[config.mk]
export PLATFORM = ihp-sg13g2
export DESIGN_NAME = stream_demux_flat
export DESIGN_NICKNAME = d
export VERILOG_FILES = /design/src/rtl/stream_demux_if.sv /design/src/rtl/stream_demux.sv /design/src/flat_wrapper.sv
export SDC_FILE = /design/constraint.sdc
export NUM_CORES = 1
export LEC_CHECK = 0
export BUFFER_PORTS_ARGS = -buffer_cell sg13g2_buf_2
export CORE_UTILIZATION = 35
export CTS_CLUSTER_SIZE = 8
export DETAILED_ROUTE_END_ITERATION = 10
export PLACE_DENSITY = 0.67
export SLEW_MARGIN = 5
export SYNTH_ARGS = -nofsm -noshare
export SYNTH_HDL_FRONTEND = slang
export SYNTH_SLANG_ARGS = --single-unit
[constraint.sdc]
create_clock -name clk -period 1.2 [get_ports clk]
set_input_delay 0.24 -clock clk [delete_from_list [all_inputs] [get_ports clk]]
set_output_delay 0.24 -clock clk [all_outputs]
set_load 0.05 [all_outputs]
[src/rtl/stream_demux_if.sv]
// Stream demux bus: one upstream valid/ready port and N
// downstream channels sharing data/last with per-channel valid/ready.
interface stream_demux_if #(
  parameter int DATA_W = 8,
  parameter int SEL_W  = 3
);
  localparam int N = 2**SEL_W;

  logic              in_valid;
  logic              in_ready;
  logic [DATA_W-1:0] in_data;
  logic [SEL_W-1:0]  in_sel;
  logic              in_bcast;
  logic              in_last;
  logic [N-1:0]      out_valid;
  logic [N-1:0]      out_ready;
  logic [DATA_W-1:0] out_data;
  logic              out_last;

  modport slave (
    input  in_valid, in_data, in_sel, in_bcast, in_last, out_ready,
    output in_ready, out_valid, out_data, out_last
  );

  modport master (
    output in_valid, in_data, in_sel, in_bcast, in_last, out_ready,
    input  in_ready, out_valid, out_data, out_last
  );
endinterface

[src/rtl/stream_demux.sv]
// Packet demux: routes each packet to one channel or all,
// holding one beat until every target channel has taken it.
module stream_demux #(
  parameter int DATA_W = 8,
  parameter int SEL_W  = 3
) (
  input  logic        clk,
  input  logic        rst_n,
  stream_demux_if.slave bus,
  output logic [15:0] pkt_cnt
);
  localparam int N = 2**SEL_W;

  typedef enum logic {S_IDLE, S_PKT} state_t;

  state_t            r_state;
  state_t            w_state_nxt;
  logic [N-1:0]      r_route;
  logic [N-1:0]      r_pend;
  logic [DATA_W-1:0] r_data;
  logic              r_last;
  logic [15:0]       r_cnt;

  logic [N-1:0]      w_left;
  logic [N-1:0]      w_route;
  logic [N-1:0]      w_pend_nxt;
  logic              w_ready;
  logic              w_acc;
  logic              w_done;

  // Bits still pending after this cycle's handshakes
  assign w_left  = r_pend & ~bus.out_ready;
  assign w_ready = (w_left == '0);
  assign w_acc   = bus.in_valid & w_ready;
  assign w_done  = (r_pend != '0) & (w_left == '0) & r_last;

  assign bus.in_ready  = w_ready;
  assign bus.out_valid = r_pend;
  assign bus.out_data  = r_data;
  assign bus.out_last  = r_last;
  assign pkt_cnt       = r_cnt;

  always_comb begin
    w_route = r_route;
    if (r_state == S_IDLE) begin
      w_route = bus.in_bcast ? '1 : (N'(1) << bus.in_sel);
    end
    w_pend_nxt = w_acc ? w_route : w_left;
  end

  always_comb begin
    w_state_nxt = r_state;
    if (w_acc) begin
      unique case (r_state)
        S_IDLE: if (!bus.in_last) w_state_nxt = S_PKT;
        S_PKT:  if (bus.in_last)  w_state_nxt = S_IDLE;
        default: w_state_nxt = S_IDLE;
      endcase
    end
  end

  always_ff @(posedge clk or negedge rst_n) begin
    if (!rst_n) begin
      r_state <= S_IDLE;
    end else begin
      r_state <= w_state_nxt;
    end
  end

  always_ff @(posedge clk or negedge rst_n) begin
    if (!rst_n) begin
      r_route <= '0;
      r_pend  <= '0;
      r_data  <= '0;
      r_last  <= 1'b0;
      r_cnt   <= '0;
    end else begin
      r_pend <= w_pend_nxt;
      if (w_acc && r_state == S_IDLE) begin
        r_route <= w_route;
      end
      if (w_acc) begin
        r_data <= bus.in_data;
        r_last <= bus.in_last;
      end
      if (w_done && r_cnt != 16'hFFFF) begin
        r_cnt <= r_cnt + 16'd1;
      end
    end
  end
endmodule

[src/flat_wrapper.sv]
// flat-port wrapper written by rule: the top's interface ports become plain ports
module stream_demux_flat 
#(
  parameter int DATA_W = 8,
  parameter int SEL_W  = 3
)
  (clk, rst_n, pkt_cnt, bus_in_valid, bus_in_data, bus_in_sel, bus_in_bcast, bus_in_last, bus_out_ready, bus_in_ready, bus_out_valid, bus_out_data, bus_out_last);
  stream_demux_if #(.DATA_W(DATA_W), .SEL_W(SEL_W)) bus_i ();
  input  logic clk;
  input  logic rst_n;
  output logic [15:0] pkt_cnt;
  input wire logic [$bits(bus_i.in_valid)-1:0] bus_in_valid;
  input wire logic [$bits(bus_i.in_data)-1:0] bus_in_data;
  input wire logic [$bits(bus_i.in_sel)-1:0] bus_in_sel;
  input wire logic [$bits(bus_i.in_bcast)-1:0] bus_in_bcast;
  input wire logic [$bits(bus_i.in_last)-1:0] bus_in_last;
  input wire logic [$bits(bus_i.out_ready)-1:0] bus_out_ready;
  output wire logic [$bits(bus_i.in_ready)-1:0] bus_in_ready;
  output wire logic [$bits(bus_i.out_valid)-1:0] bus_out_valid;
  output wire logic [$bits(bus_i.out_data)-1:0] bus_out_data;
  output wire logic [$bits(bus_i.out_last)-1:0] bus_out_last;
  assign bus_i.in_valid = bus_in_valid;
  assign bus_i.in_data = bus_in_data;
  assign bus_i.in_sel = bus_in_sel;
  assign bus_i.in_bcast = bus_in_bcast;
  assign bus_i.in_last = bus_in_last;
  assign bus_i.out_ready = bus_out_ready;
  assign bus_in_ready = bus_i.in_ready;
  assign bus_out_valid = bus_i.out_valid;
  assign bus_out_data = bus_i.out_data;
  assign bus_out_last = bus_i.out_last;
  stream_demux #(.DATA_W(DATA_W), .SEL_W(SEL_W)) u_core (.clk(clk), .rst_n(rst_n), .bus(bus_i), .pkt_cnt(pkt_cnt));
endmodule
# [Yosys cells after proc, flatten, opt, wreduce, memory -nomap -nowiden]
# Cells that the tools add are included.
[word_totals] out_inout_bits=34 regBits=42 wordCells=23 inputBits=24
[op_classes] reduce_logical=4 shifts=1 bitwise_logic=6 muxes=4 n_addsub=1 n_eq_ne=1
[ops] cell="8-bit two-way mux" n=3
[ops] cell="16-bit by 1-bit adder with 16-bit output, second input constant" n=1
[ops] cell="16-bit != test, second input constant" n=1
[ops] cell="8-bit bitwise AND" n=1
[ops] cell="8-bit logical NOT" n=1
[ops] cell="8-bit inverter" n=1
[ops] cell="8-bit nonzero test" n=1
[ops] cell="1-bit by 3-bit left shift with 8-bit output, first input constant" n=1
[ops] cell="1-bit bitwise AND" n=3
[ops] cell="1-bit logical AND" n=2
[ops] cell="1-bit two-way mux" n=1
[ops] cell="1-bit inverter" n=1

# [Logic depth before layout (Yosys ltp)]
# Gate-level depths: netlist of run 1.
[logic_depth] word_depth=6 mapped_depth=7 depth_no_buf=5

# [Least setup slack after synthesis of run 1]
# OpenSTA, ideal clock, no wires.
[synth_timing] kind="flip-flop to flip-flop" startpoint="register u_core.r_cnt[4] (netlist: u_core.pkt_cnt[4])" endpoint="register u_core.r_cnt[14] (netlist: u_core.pkt_cnt[14])" setup_time_ns=0.121 t_required_ns=1.079 arrival_ns=1.245 path_stages_with_launch=6 path_slack_ns=-0.166 n_path_buf=0 period_less_slack_ns=1.366 cell_sequence="dfrbpq_1 -> and4_1 -> nand4_1 -> nor3_2 -> nand4_1 -> mux2_1"
[synth_via] elab_chain_len=2 word_cells_on_any_way=3 classes_between="add/sub: 1; eq/ne: 1; reduce/logical: 1"
[synth_lines] element="start, declared" line="stream_demux.sv:22" text="logic [15:0] r_cnt;"
[synth_lines] element="start signal, assigned" line="stream_demux.sv:87" text="r_cnt <= r_cnt + 16'd1;"
[synth_lines] element="parallel branches: the longest is 2 deep, another holds 16-bit by 1-bit adder with 16-bit output"
# Parallel ways; which one is timed is not known.
# A chain may end at the register's enable or synchronous reset.

# [Final worst setup path of run 1]
[layout_timing] startpoint="register u_core.r_pend[3] (netlist: u_core.bus.out_valid[3])" endpoint="output bus_in_ready"
[layout_via] elab_chain_len=2
[layout_lines] element="start, declared" line="stream_demux.sv:19" text="logic [N-1:0] r_pend;"
[layout_lines] element="start signal, assigned" line="stream_demux.sv:78" text="r_pend <= w_pend_nxt;"
[layout_lines] element="8-bit bitwise AND" line="stream_demux.sv:32" text="assign w_left = r_pend & ~bus.out_ready;"
[layout_lines] element="8-bit logical NOT" line="stream_demux.sv:33" text="assign w_ready = (w_left == '0);"
[layout_lines] element="end, declared" line="flat_wrapper.sv:18" text="output wire logic [$bits(bus_i.in_ready)-1:0] bus_in_ready;"
# No other way between the ends.

==> impl_metrics.py, run 1 <==
metrics = {
    "route": {
        "first_pass_iters": 4,
        "postRouteAntennaNets": 0,
        "drcViolationCount": 0,
        "top_layer": "Metal4",
        "wl_per_cell_um": 24.61,
        "wl_metal2_um": 3903,
        "wl_um": 6939,
        "drt_iter0_markers": 108,
        "via_count": 1567,
        "wl_metal3_um": 3001,
        "vias_per_cell": 5.557,
        "metal4_wirelength_um": 34,
    },
    "placement": {
        "dp_cells": 256,
        "gp_congestion": 0.4954,
        "port_buffers": 57,
        "dp_hpwl_um": 5503,
        "dp_slack_ps": -101.0,
        "dpl_cell_area_sq_mm": 0.004260,
    },
    "critical_path": {
        "cp-start-kind": "flop",
        "crit_fanout": 2,
        "critPathArrivalTime_ps": 950,
        "critPathRequiredTime_ps": 960,
        "end_kind": "output port",
        "crit_chain": "nand2b_1 -> and4_1 -> buf_2 -> and2_2 -> buf_8",
        "critPathTopFamily": "simple AND/OR/NAND/NOR gates",
        "path_class": "flop to output port",
        "cp_slowest_cell": "dfrbpq_2",
        "worst-path-buf-inv": 2,
        "critical-path-max-stage-delay_ps": 190,
    },
    "layout": {
        "fin_cells": 282,
        "fin_area_sq_mm": 0.004618,
        "diodes": 0,
        "utilization": 0.4966,
        "nets": 301,
        "area.growth.synth_to_final_pct": 35.52,
        "drive_gt1_frac": 0.3617,
    },
    "floorplan": {
        "die_h_um": 133.7,
        "fp-row-count": 25,
        "pin_count": 58,
        "start_util": 0.3664,
        "core_sq_mm": 0.009299,
        "tap-cell-count": 0,
        "fp.dieW_um": 133.7,
        "die-area_sq_mm": 0.01787,
    },
    "timing": {
        "timing.slew.headroom": 0.8816,
        "timing.fmax_mhz": 839.2,
        "finalHoldViolCount": 0,
        "finalWorstSetupSlack_ps": 8.447,
        "skew_ps": 8.164,
        "min_period_over_period": 0.9930,
        "worstMarginPinSlew_ps": 296.8,
        "setup_viol": 0,
        "period_needed_ps": 1192,
        "fanout_violations": 0,
        "timing.final.max_slew_violations": 0,
        "rsz0062_at_grt": "true",
    },
    "yosys": {
        "synth-seq-cells": 42,
        "syn-instance-count": 164,
        "synth-seq-area-share": 0.6038,
        "synth_top_area_share": 0.6038,
        "post_synth_main_area_contributors": "dfrbpq_1 (60%), mux2_1 (10%), o21ai_1 (7.2%)",
        "synth_fp_nets": 188,
        "ys_types": 23,
        "synth_area_leader_cell": "dfrbpq_1",
        "syn-cell-area_sq_mm": 0.003407,
        "yosys_warnings": 1,
        "syn_area_per_cell_sq_um": 20.78,
    },
    "clock_tree": {
        "cts_tree": "built",
        "clk_latency_ps": 230,
        "clock_path_buffers": 2,
        "clkSinkCount": 42,
        "cts-root-buf": "buf_4",
        "path_clk_slew_ps": 50,
        "cts_buffers": 9,
        "h-tree-depth": 3,
    },
    "flow_run": {
        "maxCapViolCount": 0,
    },
    "global_routing": {
        "track_usage": 0.05650,
        "grt_overflow": 0,
        "grt_max_degree": 9,
        "grt_pass1_vias": 1695,
        "grt_pass1_wl_um": 10840,
        "grt_antenna_before_repair": 0,
    },
    "pwr": {
        "power_density_mw_per_mm2": 1204,
        "finalPower_mw": 5.561,
        "leakage_nw": 319.9,
        "ir_drop_v": 0.007875,
    },
    "run_status": {
        "status": "finished, final reports clean",
    },
    "hold_path": {
        "hold_path_class": "primary input to flop",
    },
}
[state kept, by name, indices dropped and copies added, names as in the netlist]
| signal | cells |
|---|---|
| u_core.bus.out_data | 8 |
| u_core.bus.out_last | 1 |
| u_core.bus.out_valid | 8 |
| u_core.pkt_cnt | 16 |
| u_core.r_route | 8 |
| u_core.r_state | 1 |
[cell usage after synthesis]
library cell   n
nor2b_1        1
nor4_1         2
o21ai_1       27
nand2_1        8
nor3_2         1
nand4_1        8
buf_1          1
nand3_1        6
and2_1         4
or2_1          1
and3_1         1
and4_1         4
buf_2          3
xnor2_1       10
nor2_2         1
inv_1          5
dfrbpq_1      42
xor2_1         1
a21oi_1        2
nand2b_1      11
nor2_1         4
nor3_1         2
mux2_1        19
[layer usage]
| layer | vias to the layer above | GRT usage |
|---|---|---|
| Metal2 | 709 | 0.1416 |
| Metal1 | 850 | - |
| Metal5 | - | 0 |
| Metal3 | 8 | 0.09031 |
| Metal4 | 0 | 0 |
[cell usage in the layout (no fill, tap or decap), types with 2 or more instances in the layout]
master,instances
nor3_2,2
dfrbpq_1,26
buf_8,5
buf_4,12
nand2_1,8
nor2_1,3
and2_1,3
inv_1,11
nor4_1,2
buf_1,38
o21ai_1,27
dfrbpq_2,16
and4_1,3
nand2b_1,10
nand4_1,8
xnor2_1,10
buf_2,60
nor2_2,2
nand3_1,6
mux2_1,19
[metrics by stage]
stage               hold WS [ps]  TNS [ps]
floorplan                  293.0    -88.88
global placement           274.9     -1020
detailed placement         277.4     -1533
CTS                        147.9    -7.795
global route               139.1    -419.4
finish                     158.7         0
[layout make-up]
cell class                      count  area [sq um]
Inverter                            5         27.22
Clock buffer                       10         137.9
Clock inverter                      6         32.66
Multi-Input combinational cell    113          1314
Sequential cell                    42          2087
Timing Repair Buffer              106          1020
Fill cell                         552          4681
[final timing paths]
check	slack, ps	depth (start not counted)	endpoint	start
max in group asynchronous	620	3	u_core.bus.out_valid[4]	rst_n
worst max-delay path	8	5	bus_in_ready	u_core.bus.out_valid[3]
min in group asynchronous	250	1	u_core.bus.out_data[1]	rst_n
worst min register to register	280	1	u_core.pkt_cnt[10]	u_core.pkt_cnt[10]
worst min-delay path	160	2	u_core.r_state	bus_in_last
worst max register to register	40	6	u_core.pkt_cnt[13]	u_core.bus.out_valid[3]
[where the power goes]
part           switching (mW)  internal [mW]  total [mW]
Combinational            1.23          0.935        2.16
Clock                   0.327          0.300       0.627
Sequential              0.182           2.59        2.77
[worst reg2reg max path, stage delays in order, from the launching register on]
cell and delay [ps]:
dfrbpq_2 190, nand2b_1 70, and4_1 180, and4_2 240, buf_1 110, nand3_1 100, mux2_1 160
[cell families (layout without fill, tap and decap cells)]
group,after synthesis,count (layout),synth area share
XOR/XNOR,11,11,0.04686
multiplexers,19,19,0.1012
AND/OR/NAND/NOR,54,54,0.1528
buffers and inverters,9,127,0.01810
flip-flops,42,42,0.6038
AO/OA/AOI/OAI,29,29,0.07721
[what timing repair did]
item | CTS | global route
hold buffers | 0 | 0
endpoints found under the hold margin | 0 | 0
gates resized for setup | 3 | 14
pin swaps | 1 | 9
setup endpoints to repair | 1 | 25
setup buffers | 2 | 8
(Power assumes the default switching activity.)
==> run 2: changes to the inputs <==
PLACE_DENSITY = not set   (was 0.67)
==> impl_metrics.py, run 2 (same netlist as run 1, synthesis figures left out) <==
metrics = {
    "run_status": {
        "status": "finished, final reports clean",
    },
    "placement": {
        "port_buffers": 57,
        "dp_slack_ps": -89.34,
        "dp_hpwl_um": 5246,
        "dpl_cell_area_sq_mm": 0.004191,
        "gp_congestion": 0.5007,
    },
    "timing": {
        "timing.slew.headroom": 0.8887,
        "setup_viol": 0,
        "finalHoldViolCount": 0,
        "finalWorstSetupSlack_ps": 33.64,
        "worstMarginPinSlew_ps": 279.0,
        "timing.final.max_slew_violations": 0,
        "period_needed_ps": 1166,
        "rsz0062_at_grt": "true",
        "min_period_over_period": 0.9720,
        "hold_slack_ps": 157.6,
        "timing.fmax_mhz": 857.4,
        "fanout_violations": 0,
        "skew_ps": 4.670,
    },
    "critical_path": {
        "cp-start-kind": "flop",
        "crit_fanout": 3,
        "end_kind": "flop",
        "path_class": "flop to flop",
        "critPathRequiredTime_ps": 1310,
        "critPathArrivalTime_ps": 1280,
    },
    "global_routing": {
        "grt_pass1_vias": 1583,
        "top_usage_layer": "Metal2",
        "gr-usage-metal3": 0.08312,
        "grt_max_degree": 9,
        "use_metal4": 0,
        "metal2_usage": 0.1311,
        "track_usage": 0.05217,
        "grt_overflow": 0,
        "grt_pass1_wl_um": 10100,
        "grt_antenna_before_repair": 0,
    },
    "floorplan": {
        "tap-cell-count": 0,
        "start_util": 0.3664,
        "die-area_sq_mm": 0.01787,
        "fp.dieW_um": 133.7,
        "core_sq_mm": 0.009299,
        "fp-row-count": 25,
        "pin_count": 58,
        "die_h_um": 133.7,
    },
    "clock_tree": {
        "clkSinkCount": 42,
        "h-tree-depth": 3,
        "cts_tree": "built",
        "clock_path_buffers": 2,
        "path_clk_slew_ps": 50,
        "cts_hold_buf": 0,
        "clk_latency_ps": 230,
        "cts-root-buf": "buf_4",
        "cts_buffers": 9,
    },
    "route": {
        "vias_per_cell": 5.440,
        "wl_per_cell_um": 25.04,
        "first_pass_iters": 4,
        "postRouteAntennaNets": 0,
        "wl_metal3_um": 2895,
        "wl_um": 6712,
        "via_count": 1458,
        "metal4_wirelength_um": 109,
        "wl_metal2_um": 3708,
        "drcViolationCount": 0,
        "drt_iter0_markers": 92,
    },
    "pwr": {
        "finalPower_mw": 5.367,
        "power_density_mw_per_mm2": 1212,
        "leakage_nw": 328.3,
        "ir_drop_v": 0.01031,
    },
    "layout": {
        "nets": 287,
        "layout_common_cells": "buf_2 (60), buf_1 (28), o21ai_1 (27)",
        "largest_reg_flops": 16,
        "diodes": 0,
        "mostFrequentLayoutCell": "buf_2",
        "fin_area_sq_mm": 0.004429,
        "area.growth.synth_to_final_pct": 29.98,
        "utilization": 0.4763,
        "drive_gt1_frac": 0.3582,
    },
    "hold_path": {
        "hold_path_class": "primary input to flop",
    },
    "flow_run": {
        "maxCapViolCount": 0,
    },
}
==> run 2: cell count changes in the layout (fill, tap and decap cells not counted), sizes merged <==
cell  delta
buf     -14
==> run 2: worst max-delay path, stage by stage (launching register included) <==
cell      delay (ps)
dfrbpq_2         190
and4_1           180
nand4_1          130
buf_2            120
nor3_2            90
buf_2            110
nand3_1           90
mux2_1           150
==> run 2: final cells by class <==
class | instances | area [sq um]
clock buffers | 10 | 137.9
repair buffers | 92 | 840.1
clock inverters | 6 | 32.66
flip-flops and latches | 42 | 2087
inverters | 5 | 27.22
fillers | 563 | 4870
multi-input cells | 113 | 1305
==> run 2: final timing paths <==
check / startpoint / end / slack, ps / depth (start not counted)
max: u_core.pkt_cnt[4] / u_core.pkt_cnt[13] / 30 / 7
min: bus_in_last / u_core.r_state / 160 / 2
max reg2reg: u_core.pkt_cnt[4] / u_core.pkt_cnt[13] / 30 / 7
min reg2reg: u_core.pkt_cnt[9] / u_core.pkt_cnt[9] / 300 / 1
max in group asynchronous: rst_n / u_core.pkt_cnt[9] / 620 / 3
min in group asynchronous: rst_n / u_core.bus.out_data[0] / 230 / 1
==> run 2: report_power, final <==
part	total [mW]	internal (mW)	switching (mW)
clock	0.622	0.300	0.322
combinational	1.97	0.789	1.18
sequential	2.78	2.59	0.189
==> run 2: repair_timing <==
| item | CTS | global route |
|---|---|---|
| pin swaps | 0 | 7 |
| endpoints found under the setup margin | 1 | 10 |
| setup buffers | 0 | 3 |
| gates resized for setup | 1 | 9 |
==> run 2: through the flow <==
| step | cells | TNS, ps |
|---|---|---|
| after floorplan | 164 | -88.88 |
| after global placement | 249 | -747.8 |
| after detailed placement | 249 | -1100 |
| after CTS | 265 | 0 |
| after global routing | 268 | -335.3 |
| final | 268 | 0 |
==> run 2: layer usage <==
| layer | part of all wire | vias to the layer above |
|---|---|---|
| Metal1 | - | 816 |
| Metal2 | 0.55 | 626 |
| Metal3 | 0.43 | 16 |
| Metal4 | 0.016 | 0 |
| Metal5 | 0 | - |
==> run 3: changes to the inputs <==
CTS_BUF_LIST = sg13g2_buf_2 sg13g2_buf_4 sg13g2_buf_8   (was not set)
clock period = 1.4 ns   (was 1.2 ns; I/O delays follow)
==> impl_metrics.py, run 3 (same netlist as run 1, synthesis figures left out) <==
metrics = {
    "global_routing": {
        "grt_pass1_wl_um": 10410,
        "grt_antenna_before_repair": 0,
        "grt_pass1_vias": 1574,
        "grt_overflow": 0,
        "grt_max_degree": 9,
        "track_usage": 0.05456,
    },
    "route": {
        "via_count": 1418,
        "drcViolationCount": 0,
        "postRouteAntennaNets": 0,
        "first_pass_iters": 4,
        "drt_iter0_markers": 74,
        "wl_um": 6795,
        "wl_per_cell_um": 27.18,
        "vias_per_cell": 5.672,
    },
    "floorplan": {
        "pin_count": 58,
        "tap-cell-count": 0,
        "core_sq_mm": 0.009299,
        "die_h_um": 133.7,
        "die-area_sq_mm": 0.01787,
        "start_util": 0.3664,
        "fp-row-count": 25,
        "fp.dieW_um": 133.7,
    },
    "layout": {
        "area.growth.synth_to_final_pct": 23.70,
        "mostFrequentLayoutCell": "buf_2",
        "largest_reg_flops": 16,
        "diodes": 0,
        "drive_gt1_frac": 0.2840,
        "nets": 270,
        "layout_common_cells": "buf_2 (57), dfrbpq_1 (42), o21ai_1 (27)",
        "fin_cells": 250,
    },
    "clock_tree": {
        "cts_buffers": 9,
        "clkSinkCount": 42,
        "cts_tree": "built",
        "h-tree-depth": 3,
        "cts_resized": 0,
        "cts_hold_buf": 0,
        "path_clk_slew_ps": 40,
        "cts_setup_buffers": 0,
        "cts-root-buf": "buf_4",
        "clk_latency_ps": 230,
        "clock_path_buffers": 2,
    },
    "critical_path": {
        "crit_fanout": 3,
        "reg2reg_depth": 5,
        "critPathRequiredTime_ps": 1120,
        "worst-path-buf-inv": 2,
        "path_class": "flop to output port",
        "crit_chain": "nand2b_1 -> and4_1 -> buf_1 -> and2_1 -> buf_2",
        "r2r_end": "u_core.pkt_cnt[14]",
        "critPathArrivalTime_ps": 980,
        "regToRegStartpoint": "u_core.pkt_cnt[4]",
        "cp_slowest_cell": "dfrbpq_1",
        "critPathTopFamily": "simple AND/OR/NAND/NOR gates",
        "cp-start-kind": "flop",
        "rrSetupSlack_ps": 140,
        "critical-path-max-stage-delay_ps": 190,
        "end_kind": "output port",
    },
    "timing": {
        "setup_tns_ps": 0,
        "worstMarginPinSlew_ps": 283.4,
        "setup_viol": 0,
        "fanout_violations": 0,
        "min_period_over_period": 0.9016,
        "timing.final.max_slew_violations": 0,
        "skew_ps": 3.997,
        "finalHoldViolCount": 0,
        "rsz0062_at_grt": "false",
        "timing.slew.headroom": 0.8870,
        "period_needed_ps": 1262,
        "hold_slack_ps": 193.8,
        "timing.fmax_mhz": 792.2,
    },
    "placement": {
        "port_buffers": 57,
        "gp_congestion": 0.4954,
        "dp_cells": 235,
        "dp_hpwl_um": 5403,
    },
    "pwr": {
        "power_density_mw_per_mm2": 1061,
        "finalPower_mw": 4.474,
        "ir_drop_v": 0.009974,
        "leakage_nw": 338.0,
    },
    "hold_path": {
        "min_to": "u_core.r_state",
        "hold_path_class": "primary input to flop",
        "hp-start": "bus_in_last",
        "worstHoldPathCells": 2,
    },
    "flow_run": {
        "maxCapViolCount": 0,
    },
    "run_status": {
        "status": "finished, final reports clean",
    },
}
## run 3: where the power goes
group | switching, mW | internal, mW
sequential | 0.177 | 2.19
clock | 0.275 | 0.249
combinational | 0.989 | 0.591
## run 3: layer usage
layer | part of all wire | global-route usage | up-vias | wire [um]
Metal1 | - | - | 784 | -
Metal2 | 0.55 | 0.1387 | 623 | 3704
Metal3 | 0.45 | 0.08571 | 9 | 3064
Metal4 | 0.0032 | 0 | 2 | 22
Metal5 | 0.00044 | 0 | - | 3
## run 3: worst reg2reg max path: stages (launching register included)
cell and delay, ps:
dfrbpq_1 220, and4_1 200, nand4_1 180, nor3_2 160, nand4_1 210, mux2_1 170
## run 3: metrics by stage
stage	util	setup slack [ps]	area [sq um]
6_report	0.4533	137.8	4215
5_1_grt	0.4533	27.03	4215
4_1_cts	0.4533	121.6	4215
3_5_place_dp	0.4357	36.18	4052
2_1_floorplan	-	33.87	3407
3_3_place_gp	0.4357	97.89	4052
## run 3: worst max-delay path by stage
| stage | start | slack, ps | endpoint | depth (start not counted) |
|---|---|---|---|---|
| finish | u_core.bus.out_valid[2] | 140 | bus_in_ready | 5 |
| global route | u_core.pkt_cnt[4] | 30 | u_core.pkt_cnt[14] | 5 |
| CTS | u_core.bus.out_valid[2] | 120 | bus_in_ready | 5 |
| detailed placement | bus_out_ready[1] | 40 | u_core.pkt_cnt[1] | 7 |
| global placement | bus_out_ready[1] | 100 | u_core.pkt_cnt[13] | 7 |
| floorplan | u_core.pkt_cnt[4] | 30 | u_core.pkt_cnt[14] | 5 |
## run 3: layout make-up
class | instances | area [sq um]
Fill cell | 570 | 5084
Clock buffer | 9 | 130.6
Sequential cell | 42 | 2058
Timing Repair Buffer | 75 | 678.6
Multi-Input combinational cell | 113 | 1288
Clock inverter | 6 | 32.66
Inverter | 5 | 27.22
